<file path="src/rtl/alu_wb_queue_if.sv">
// ALU-result / register-file writeback bus for alu_wb_queue.
// The slave modport is the queue; the master modport is the surrounding pipeline.
interface alu_wb_queue_if #(
    parameter int WIDTH = 32,
    parameter int TAG_W = 5
);
    logic             alu_valid;
    logic [WIDTH-1:0] alu_r;
    logic             alu_zero;
    logic             alu_ovf;
    logic [TAG_W-1:0] alu_rd;
    logic             issue_stall;

    logic             wb_valid;
    logic             wb_ready;
    logic [WIDTH-1:0] wb_data;
    logic [TAG_W-1:0] wb_rd;
    logic             wb_zero;

    modport slave (
        input  alu_valid, alu_r, alu_zero, alu_ovf, alu_rd, wb_ready,
        output issue_stall, wb_valid, wb_data, wb_rd, wb_zero
    );

    modport master (
        output alu_valid, alu_r, alu_zero, alu_ovf, alu_rd, wb_ready,
        input  issue_stall, wb_valid, wb_data, wb_rd, wb_zero
    );
endinterface

</file>
<file path="src/rtl/alu_wb_queue.sv">
// Writeback FIFO between the registered ALU and the register-file write port,
// with issue stall, overrun flag and overflow statistics.
// Optional macro ALU_WB_OVF_TRAP_EN: overflowing results are counted but never queued.
module alu_wb_queue #(
    parameter int DEPTH = 4,
    parameter int WIDTH = 32,
    parameter int TAG_W = 5
) (
    input  logic                 clk,
    input  logic                 reset,
    alu_wb_queue_if.slave        bus,
    input  logic                 ovf_clear,
    output logic                 ovf_sticky,
    output logic [7:0]           ovf_count,
    output logic                 overrun
);
    localparam int PTR_W = (DEPTH > 1) ? $clog2(DEPTH) : 1;
    localparam int CNT_W = PTR_W + 1;

    typedef struct packed {
        logic [WIDTH-1:0] data;
        logic [TAG_W-1:0] rd;
        logic             zero;
    } entry_t;

    entry_t             mem [DEPTH];
    logic [PTR_W-1:0]   wr_ptr;
    logic [PTR_W-1:0]   rd_ptr;
    logic [CNT_W-1:0]   count;

    logic               push_req;
    logic               push;
    logic               pop;
    logic               full;
    logic               ovf_event;
    entry_t             head;

    // Register 0 is never written; with trapping enabled the destination keeps its old value.
`ifdef ALU_WB_OVF_TRAP_EN
    assign push_req = bus.alu_valid && (bus.alu_rd != '0) && !bus.alu_ovf;
`else
    assign push_req = bus.alu_valid && (bus.alu_rd != '0);
`endif

    assign full      = (count == CNT_W'(DEPTH));
    assign pop       = bus.wb_valid && bus.wb_ready;
    assign push      = push_req && (!full || pop);
    assign ovf_event = bus.alu_valid && bus.alu_ovf;

    // One slot stays reserved for the result already in flight out of the ALU.
    assign bus.issue_stall = (count >= CNT_W'(DEPTH - 1));

    assign head         = mem[rd_ptr];
    assign bus.wb_valid = (count != '0);
    // Gated so the head fields read 0 while the queue is empty, including after reset.
    assign bus.wb_data  = bus.wb_valid ? head.data : '0;
    assign bus.wb_rd    = bus.wb_valid ? head.rd   : '0;
    assign bus.wb_zero  = bus.wb_valid ? head.zero : 1'b0;

    // NOTE: storage array has no reset; validity is tracked by count, so clearing it buys nothing.
    always_ff @(posedge clk) begin
        if (push) begin
            mem[wr_ptr] <= '{data: bus.alu_r, rd: bus.alu_rd, zero: bus.alu_zero};
        end
    end

    // NOTE: all state registers use non-blocking assignments so every flop samples pre-edge values.
    always_ff @(posedge clk or posedge reset) begin
        if (reset) begin
            wr_ptr <= '0;
            rd_ptr <= '0;
            count  <= '0;
        end else begin
            if (push) begin
                wr_ptr <= wr_ptr + PTR_W'(1);
            end
            if (pop) begin
                rd_ptr <= rd_ptr + PTR_W'(1);
            end
            if (push && !pop) begin
                count <= count + CNT_W'(1);
            end else if (pop && !push) begin
                count <= count - CNT_W'(1);
            end
        end
    end

    always_ff @(posedge clk or posedge reset) begin
        if (reset) begin
            overrun <= 1'b0;
        end else if (push_req && full && !pop) begin
            overrun <= 1'b1;
        end
    end

    // An overflow event in the same cycle as a clear wins and restarts the count at 1.
    always_ff @(posedge clk or posedge reset) begin
        if (reset) begin
            ovf_sticky <= 1'b0;
            ovf_count  <= '0;
        end else if (ovf_event) begin
            ovf_sticky <= 1'b1;
            if (ovf_clear) begin
                ovf_count <= 8'd1;
            end else if (ovf_count != 8'hFF) begin
                ovf_count <= ovf_count + 8'd1;
            end
        end else if (ovf_clear) begin
            ovf_sticky <= 1'b0;
            ovf_count  <= '0;
        end
    end
endmodule

</file>
<file path="src/flat_wrapper.sv">
// flat-port wrapper written by rule: the top's interface ports become plain ports
module alu_wb_queue_flat 
#(
    parameter int DEPTH = 4,
    parameter int WIDTH = 32,
    parameter int TAG_W = 5
)
  (clk, reset, ovf_clear, ovf_sticky, ovf_count, overrun, bus_alu_valid, bus_alu_r, bus_alu_zero, bus_alu_ovf, bus_alu_rd, bus_wb_ready, bus_issue_stall, bus_wb_valid, bus_wb_data, bus_wb_rd, bus_wb_zero);
  alu_wb_queue_if #(.WIDTH(WIDTH), .TAG_W(TAG_W)) bus_i ();
  input  logic clk;
  input  logic reset;
  input  logic ovf_clear;
  output logic ovf_sticky;
  output logic [7:0] ovf_count;
  output logic overrun;
  input wire logic [$bits(bus_i.alu_valid)-1:0] bus_alu_valid;
  input wire logic [$bits(bus_i.alu_r)-1:0] bus_alu_r;
  input wire logic [$bits(bus_i.alu_zero)-1:0] bus_alu_zero;
  input wire logic [$bits(bus_i.alu_ovf)-1:0] bus_alu_ovf;
  input wire logic [$bits(bus_i.alu_rd)-1:0] bus_alu_rd;
  input wire logic [$bits(bus_i.wb_ready)-1:0] bus_wb_ready;
  output wire logic [$bits(bus_i.issue_stall)-1:0] bus_issue_stall;
  output wire logic [$bits(bus_i.wb_valid)-1:0] bus_wb_valid;
  output wire logic [$bits(bus_i.wb_data)-1:0] bus_wb_data;
  output wire logic [$bits(bus_i.wb_rd)-1:0] bus_wb_rd;
  output wire logic [$bits(bus_i.wb_zero)-1:0] bus_wb_zero;
  assign bus_i.alu_valid = bus_alu_valid;
  assign bus_i.alu_r = bus_alu_r;
  assign bus_i.alu_zero = bus_alu_zero;
  assign bus_i.alu_ovf = bus_alu_ovf;
  assign bus_i.alu_rd = bus_alu_rd;
  assign bus_i.wb_ready = bus_wb_ready;
  assign bus_issue_stall = bus_i.issue_stall;
  assign bus_wb_valid = bus_i.wb_valid;
  assign bus_wb_data = bus_i.wb_data;
  assign bus_wb_rd = bus_i.wb_rd;
  assign bus_wb_zero = bus_i.wb_zero;
  alu_wb_queue #(.DEPTH(DEPTH), .WIDTH(WIDTH), .TAG_W(TAG_W)) u_core (.clk(clk), .reset(reset), .bus(bus_i), .ovf_clear(ovf_clear), .ovf_sticky(ovf_sticky), .ovf_count(ovf_count), .overrun(overrun));
endmodule
</file>
<file path="config.mk">
export PLATFORM = ihp-sg13g2
export DESIGN_NAME = alu_wb_queue_flat
export DESIGN_NICKNAME = d
export VERILOG_FILES = /design/src/rtl/alu_wb_queue_if.sv /design/src/rtl/alu_wb_queue.sv /design/src/flat_wrapper.sv
export SDC_FILE = /design/constraint.sdc
export NUM_CORES = 1
export LEC_CHECK = 0
export ABC_AREA = 1
export BUFFER_PORTS_ARGS = -buffer_cell sg13g2_buf_2
export CORE_UTILIZATION = 30
export CTS_CLUSTER_SIZE = 8
export DETAILED_ROUTE_END_ITERATION = 16
export SYNTH_ARGS = -nofsm -noshare
export SYNTH_HDL_FRONTEND = slang
export SYNTH_SLANG_ARGS = --single-unit
export TNS_END_PERCENT = 100
</file>
<file path="constraint.sdc">
create_clock -name clk -period 1.2 [get_ports clk]
set_input_delay 0 -clock clk [delete_from_list [all_inputs] [get_ports clk]]
set_output_delay 0 -clock clk [all_outputs]
set_load 0.005 [all_outputs]
</file>
==> results of run 1 <==
[state kept, by name, indices dropped and copies added, names as in the netlist]
name and flops:
u_core.mem 152, u_core.count 3, u_core.overrun 1, u_core.ovf_sticky 1
u_core.wr_ptr 2, u_core.ovf_count 8, u_core.rd_ptr 2
[cells by family (layout without fill, tap and decap cells)]
family | count (synthesis) | after routing | synth area share, %
flops | 169 | 169 | 55.8
simple gates | 323 | 323 | 17.8
other cells | 1 | 152 | 0.0489
buf+inv | 158 | 433 | 8.24
compound gates | 285 | 285 | 17.5
xor+xnor | 6 | 6 | 0.587
[layer usage]
layer / vias to the layer above / routed length, um / part of all wire [%] / GRT usage, %
Metal5: - / 0 / 0 / 0
Metal4: 0 / 244 / 0.84 / 0
Metal2: 3043 / 16100 / 55 / 14.2
Metal3: 49 / 12800 / 44 / 9.74
Metal1: 3900 / - / - / -
[power groups by stage]
stage | sequential, mW | clock [mW] | combinational [mW]
3_5_place_dp | 11.9 | 0 | 7.05
3_3_place_gp | 11.8 | 0 | 6.88
4_1_cts | 11.8 | 5.93 | 7.90
6_report | 11.8 | 5.84 | 8.59
2_1_floorplan | 11.6 | 0 | 4.45
5_1_grt | 12.0 | 6.20 | 9.66
[worst min-delay path, delay by kind of cell]
family / cells / cell delay (ps)
buffers and inverters: 2 / 440
AO/OA/AOI/OAI: 1 / 40
[cells in the mapped netlist]
cell,n,area share (%)
inv_1,90,3.3
nand3_1,48,2.9
dfrbpq_1,169,56
buf_4,12,1.2
nor2b_1,1,0.061
xnor2_1,6,0.59
a21oi_1,81,5.0
nand2b_1,77,4.7
tiehi,1,0.049
inv_2,5,0.24
inv_4,1,0.073
nor2b_2,1,0.086
a21o_1,2,0.17
nand2_1,170,8.3
nand3b_1,2,0.17
nor2_2,6,0.44
o21ai_1,202,12
nor3_1,2,0.12
nand2_2,7,0.51
buf_2,9,0.55
buf_1,33,1.6
nor2_1,9,0.44
buf_8,8,1.3
[final cells by class]
cell class	instances	area (sq um)
tie	152	1100
multi-input combinational	614	5570
sequential	169	8290
fill	3005	28000
clock inverter	9	49.0
timing repair buffer	279	3500
inverter	96	557
clock buffer	49	1500
[worst max path at each step]
stage	startpoint	endpoint	slack [ps]	depth (start not counted)
floorplan	u_core.count[2]$_DFFE_PP0P_	u_core.mem[3][25]$_DFFE_PP_	160	11
global placement	u_core.count[2]$_DFFE_PP0P_	u_core.mem[1][11]$_DFFE_PP_	60	9
finish	u_core.rd_ptr[0]$_DFFE_PP0P_	bus_wb_data[29]	-40	7
CTS	u_core.rd_ptr[0]$_DFFE_PP0P_	bus_wb_data[23]	-30	7
global route	u_core.rd_ptr[0]$_DFFE_PP0P_	bus_wb_data[29]	-130	7
detailed placement	u_core.count[2]$_DFFE_PP0P_	u_core.mem[1][12]$_DFFE_PP_	10	9
[cells in the final DEF, fill, tap and decap left out]
cell | synthesis | layout
dfrbpq_2 | 0 | 4
buf_4 | 12 | 27
xnor2_1 | 6 | 6
nand2_2 | 7 | 9
dfrbpq_1 | 169 | 165
inv_4 | 1 | 2
nor3_1 | 2 | 1
inv_1 | 90 | 96
nor2_2 | 6 | 6
nand3b_1 | 2 | 2
a21oi_2 | 0 | 44
a21oi_1 | 81 | 37
nand2_1 | 170 | 168
tiehi | 1 | 152
nand2b_1 | 77 | 77
inv_2 | 5 | 6
a21o_1 | 2 | 2
inv_8 | 0 | 1
buf_2 | 9 | 126
dlygate4sd3_1 | 0 | 44
nor2b_1 | 1 | 1
nor3_2 | 0 | 1
buf_8 | 8 | 54
o21ai_1 | 202 | 202
nor2_1 | 9 | 9
buf_16 | 0 | 24
nand3_1 | 48 | 48
buf_1 | 33 | 53
nor2b_2 | 1 | 1
[repair_timing]
action	CTS	global route
setup buffers	3	18
cloned	0	0
gates resized for setup	83	72
hold buffers	44	0
endpoints found under the setup margin	39	168
pin swaps	12	30
endpoints found under the hold margin	168	0
==> run metrics, run 1 <==
outcome=complete, but fails checks; failing checks=fanout limit, setup timing; Netlist cell types=23; port bufs=93; start point of the worst hold path=ovf_clear; WL/cell=21.3 um; Internal=19.3 mW; Worst-path clk slew=30 ps; cells along the critical path=buf_1, buf_8, buf_4, nand2b_1, nand3_1, a21oi_2, buf_2; CTS tree=done; DR pass1 iterations=4; Nets=1405; FF-to-FF setup slack=40 ps; sum of negative setup slack=-41.5 ps; post-route setup slack=-41.5 ps; CTS Buf Count=49; VDD IR-drop max=0.0253 V; RSZ-0062 raised after global routing=yes; vias in the first global route=7419; first-pass GRT wire length=46300 um; Final Wtd Congestion=0.489; Seq pwr share=45.0%; Residual DRC=0; Die Ht=257 um; Via density=5.11; Post-Place Worst Slack=10.5 ps; Well Taps=0; Total Wirelength=29200 um; max-slew violations=0; Final min period=1240 ps; launch point of the worst reg-to-reg path=u_core.ovf_count[2]$_DFFE_PP0P_; Initial Utilization=30.5%; Slew Limit Headroom=91.6%; antenna violations before repair=0; area grow syn2layout=38.7%; fmax=806 MHz; IO Pins=94; Logic pwr share=32.7%; CP startpoint kind=flip-flop; CTS sink count=169; crit path kind=flip-flop to output port; Setup Viol. Count Final=1; post-synthesis cell count=942; num rows=58; vias after detailed routing=6992; register area share after synthesis=55.8%; Hold Path Class=primary input to flip-flop; area of the die=66200 sq um; die width=257 um; final core utilization=42.3%; H-Tree Depth=5; fin area=20600 sq um; Worst EP arrival=1240 ps; sw frac=26.4%; maximum net fanout on the critical path=8; final hold violations=0; largest net degree at the start of global routing=17; Synth Register Bits=169; Cell Pwr Density=1280 nW/um^2; Setup crit end kind=output port; Tcrit/Tclk final=103%; placed cells=1246; Pleak=1900 nW; Post-Syn Area=14800 sq um; r2r worst-path depth=8; fin cells=1368; DP HPWL=22000 um; clk root buf=buf_8; placed inst area=17200 sq um; CP peak stage delay=220 ps; Net Sw Power=6.92 mW; max_cap viols=0; clk buf depth=3; Clk pwr share=22.3%; share of layout cells above drive strength 1=22.3%; ANT cells=0; DRT antenna net count=0; max-fanout violation count=1; grt total ovfl=0; CP max stage cell=dfrbpq_2; Buf/Inv on CP=4; worst hold stages=3; Hold WS=147 ps; Mean Syn Cell Area=15.7 sq um; core region area=48600 sq um; Clock Skew=7.68 ps; Total Routing Usage GR=5.88%; latest clock arrival within the worst-skew pair=370 ps; Crit path required time=1200 ps; Tot Pwr=26.2 mW; YS warnings=1; CP delay by family, top=buffers and inverters; FF-to-FF End=u_core.ovf_count[5]$_DFFE_PP0P_; Worst Max-Slew Pin Slew=211 ps; 1st-iter DRT viols=268; Min-Delay Endpoint=u_core.ovf_count[7]$_DFFE_PP0P_
No activity file was read; power rests on OpenSTA's default activity.
==> run 2, diff against run 1 <==
Settings changed: CTS_CLUSTER_SIZE 8 to default.
Clock period 1.2 ns to 1.44 ns, I/O delays scaled along.
==> run 2 against run 1 <==
  * The flow finishes with violations (fanout limit)
  * Routed wire length shrank 1.4%
  * Die area did not move
  * Sequential share of layout area up 2.1 points
  * Clock skew is 4.0 ps higher
  * Design area fell by 5.1%
  * Sequential power fell by 16%
  * Core utilization is 2.1 points lower
  * Critical path depth up 1
  * Hold slack improved by 81 ps
  * Register-to-register slack gained 70 ps
  * Worst setup slack better by 140 ps
  * Global-route usage decreased by 0.097 points
  * Critical path type is now primary input to flip-flop
==> run metrics, run 2 (synthesis results as in run 1) <==
Nets=1378; maximum net fanout on the critical path=4; Initial Utilization=30.5%; CP peak stage delay=400 ps; share of layout cells above drive strength 1=16.1%; Fillers=3111; Setup Viol. Count Final=0; max_cap viols=0; CTS tree=done; placed inst area=17000 sq um; Residual DRC=0; top flop regs=u_core.mem: 152 flops, u_core.ovf_count: 8 flops, u_core.count: 3 flops; WL/cell=21.5 um; Clock Skew=11.7 ps; failing checks=fanout limit; Tcrit/Tclk final=92.9%; H-Tree Depth=5; DRT antenna net count=0; Total Wirelength=28800 um; Pleak=1930 nW; Total Routing Usage GR=5.78%; CTS sink count=169; Worst EP arrival=1590 ps; combined area of the multi-input logic cells=5350 sq um; CP startpoint kind=primary input; placed cells=1232; IO Pins=94; crit path kind=primary input to flip-flop; CP max stage cell=dlygate4sd3_1; vias after detailed routing=6864; grt total ovfl=0; Hold WS=229 ps; fmax=748 MHz; most frequent cells in the layout=202 x o21ai_1, 170 x nand2_1, 167 x dfrbpq_1; max-slew violations=0; 1st-iter DRT viols=234; final hold violations=0; CTS Buf Count=49; Slew Limit Headroom=90.0%; die width=257 um; cell repeated most along the worst path=dlygate4sd3_1; clk buf depth=3; first-pass GRT wire length=45300 um; register area=8280 sq um; area grow syn2layout=31.7%; sum of negative setup slack=0 ps; max-fanout violation count=1; Largest Register=u_core.mem; Hold Path Class=primary input to flip-flop; cells along the critical path=dlygate4sd3_1, buf_2, nand2_1, dlygate4sd3_1, inv_1, nand3_1, a21oi_1, dlygate4sd3_1; Final min period=1340 ps; max FFs per register=152; outcome=complete, but fails checks; antenna violations before repair=0; Cell Pwr Density=1060 nW/um^2; VDD IR-drop max=0.0152 V; Crit path required time=1690 ps; Worst-path clk slew=30 ps; Via density=5.12; Worst Max-Slew Pin Slew=250 ps; latest clock arrival within the worst-skew pair=370 ps; clk root buf=buf_8; Well Taps=0; area of the die=66200 sq um; DP HPWL=21600 um; DR pass1 iterations=4; fin area=19500 sq um; ANT cells=0; Setup crit end kind=flip-flop; final core utilization=40.2%; largest net degree at the start of global routing=17; fin cells=1341; commonest non-fill, non-tap cell in the layout=o21ai_1; Final Wtd Congestion=0.486; core region area=48600 sq um; vias in the first global route=7257; port bufs=93; Die Ht=257 um; num rows=58
run 2: cell types whose count changed in the layout (fill, tap and decap cells not counted), moves of 8 or more:
| cell | delta |
|---|---|
| buf_1 | +14 |
| buf_4 | -9 |
| buf_2 | -12 |
| buf_8 | -14 |
| a21oi_1 | +39 |
| buf_16 | -8 |
| a21oi_2 | -39 |
run 2: layer usage:
layer,track usage [%],routed length (um),vias up
Metal1,-,-,3846
Metal2,13.5,15600,2997
Metal4,0,81,0
Metal5,0,0,-
Metal3,9.95,13100,21
run 2: final cells by class:
cell class | instances | area share [%]
flip-flops and latches | 169 | 42.4
clock buffers | 49 | 7.70
tie cells | 152 | 5.65
clock inverters | 9 | 0.251
inverters | 96 | 2.80
repair buffers | 252 | 13.8
multi-input cells | 614 | 27.4
run 2: final timing paths:
| kind | start | end | slack, ps | cells after the start |
|---|---|---|---|---|
| min in group asynchronous | reset | u_core.ovf_count[7]$_DFFE_PP0P_ | 340 | 3 |
| worst min-delay path | bus_alu_rd[0] | u_core.mem[0][1]$_DFFE_PP_ | 230 | 4 |
| max in group asynchronous | reset | u_core.wr_ptr[0]$_DFFE_PP0P_ | 780 | 4 |
| worst max-delay path | bus_alu_valid | u_core.ovf_count[7]$_DFFE_PP0P_ | 100 | 8 |
| worst max register to register | u_core.ovf_count[0]$_DFFE_PP0P_ | u_core.ovf_count[7]$_DFFE_PP0P_ | 110 | 7 |
| worst min register to register | u_core.overrun$_DFFE_PP0P_ | u_core.overrun$_DFFE_PP0P_ | 280 | 1 |
run 2: critical path, delay by kind of cell:
| family | cells | cell delay [ps] |
|---|---|---|
| buffers and inverters | 5 | 1320 |
| AOI/OAI and AO/OA | 1 | 80 |
| and+or+nand+nor | 2 | 180 |
run 2: metrics by stage:
stage / worst slack (ps) / power [mW]
2_1_floorplan: 395 / 13.4
3_3_place_gp: 180 / 15.4
3_5_place_dp: 136 / 15.6
4_1_cts: 6.55 / 20.7
5_1_grt: -11.5 / 22.0
6_report: 103 / 20.7
run 2: what timing repair did:
item | 4_1_cts | 5_1_grt
pin swaps | 0 | 4
setup buffers | 0 | 5
hold buffers | 46 | 0
resized for setup | 8 | 45
hold endpoints to repair | 171 | 0
setup endpoints to repair | 31 | 100
run 2: report_power, final:
part	total (mW)	internal [mW]	switching, mW
logic	5.96	2.75	3.21
registers	9.87	9.18	0.683
clock network	4.87	3.31	1.56
total	20.7	15.2	5.45
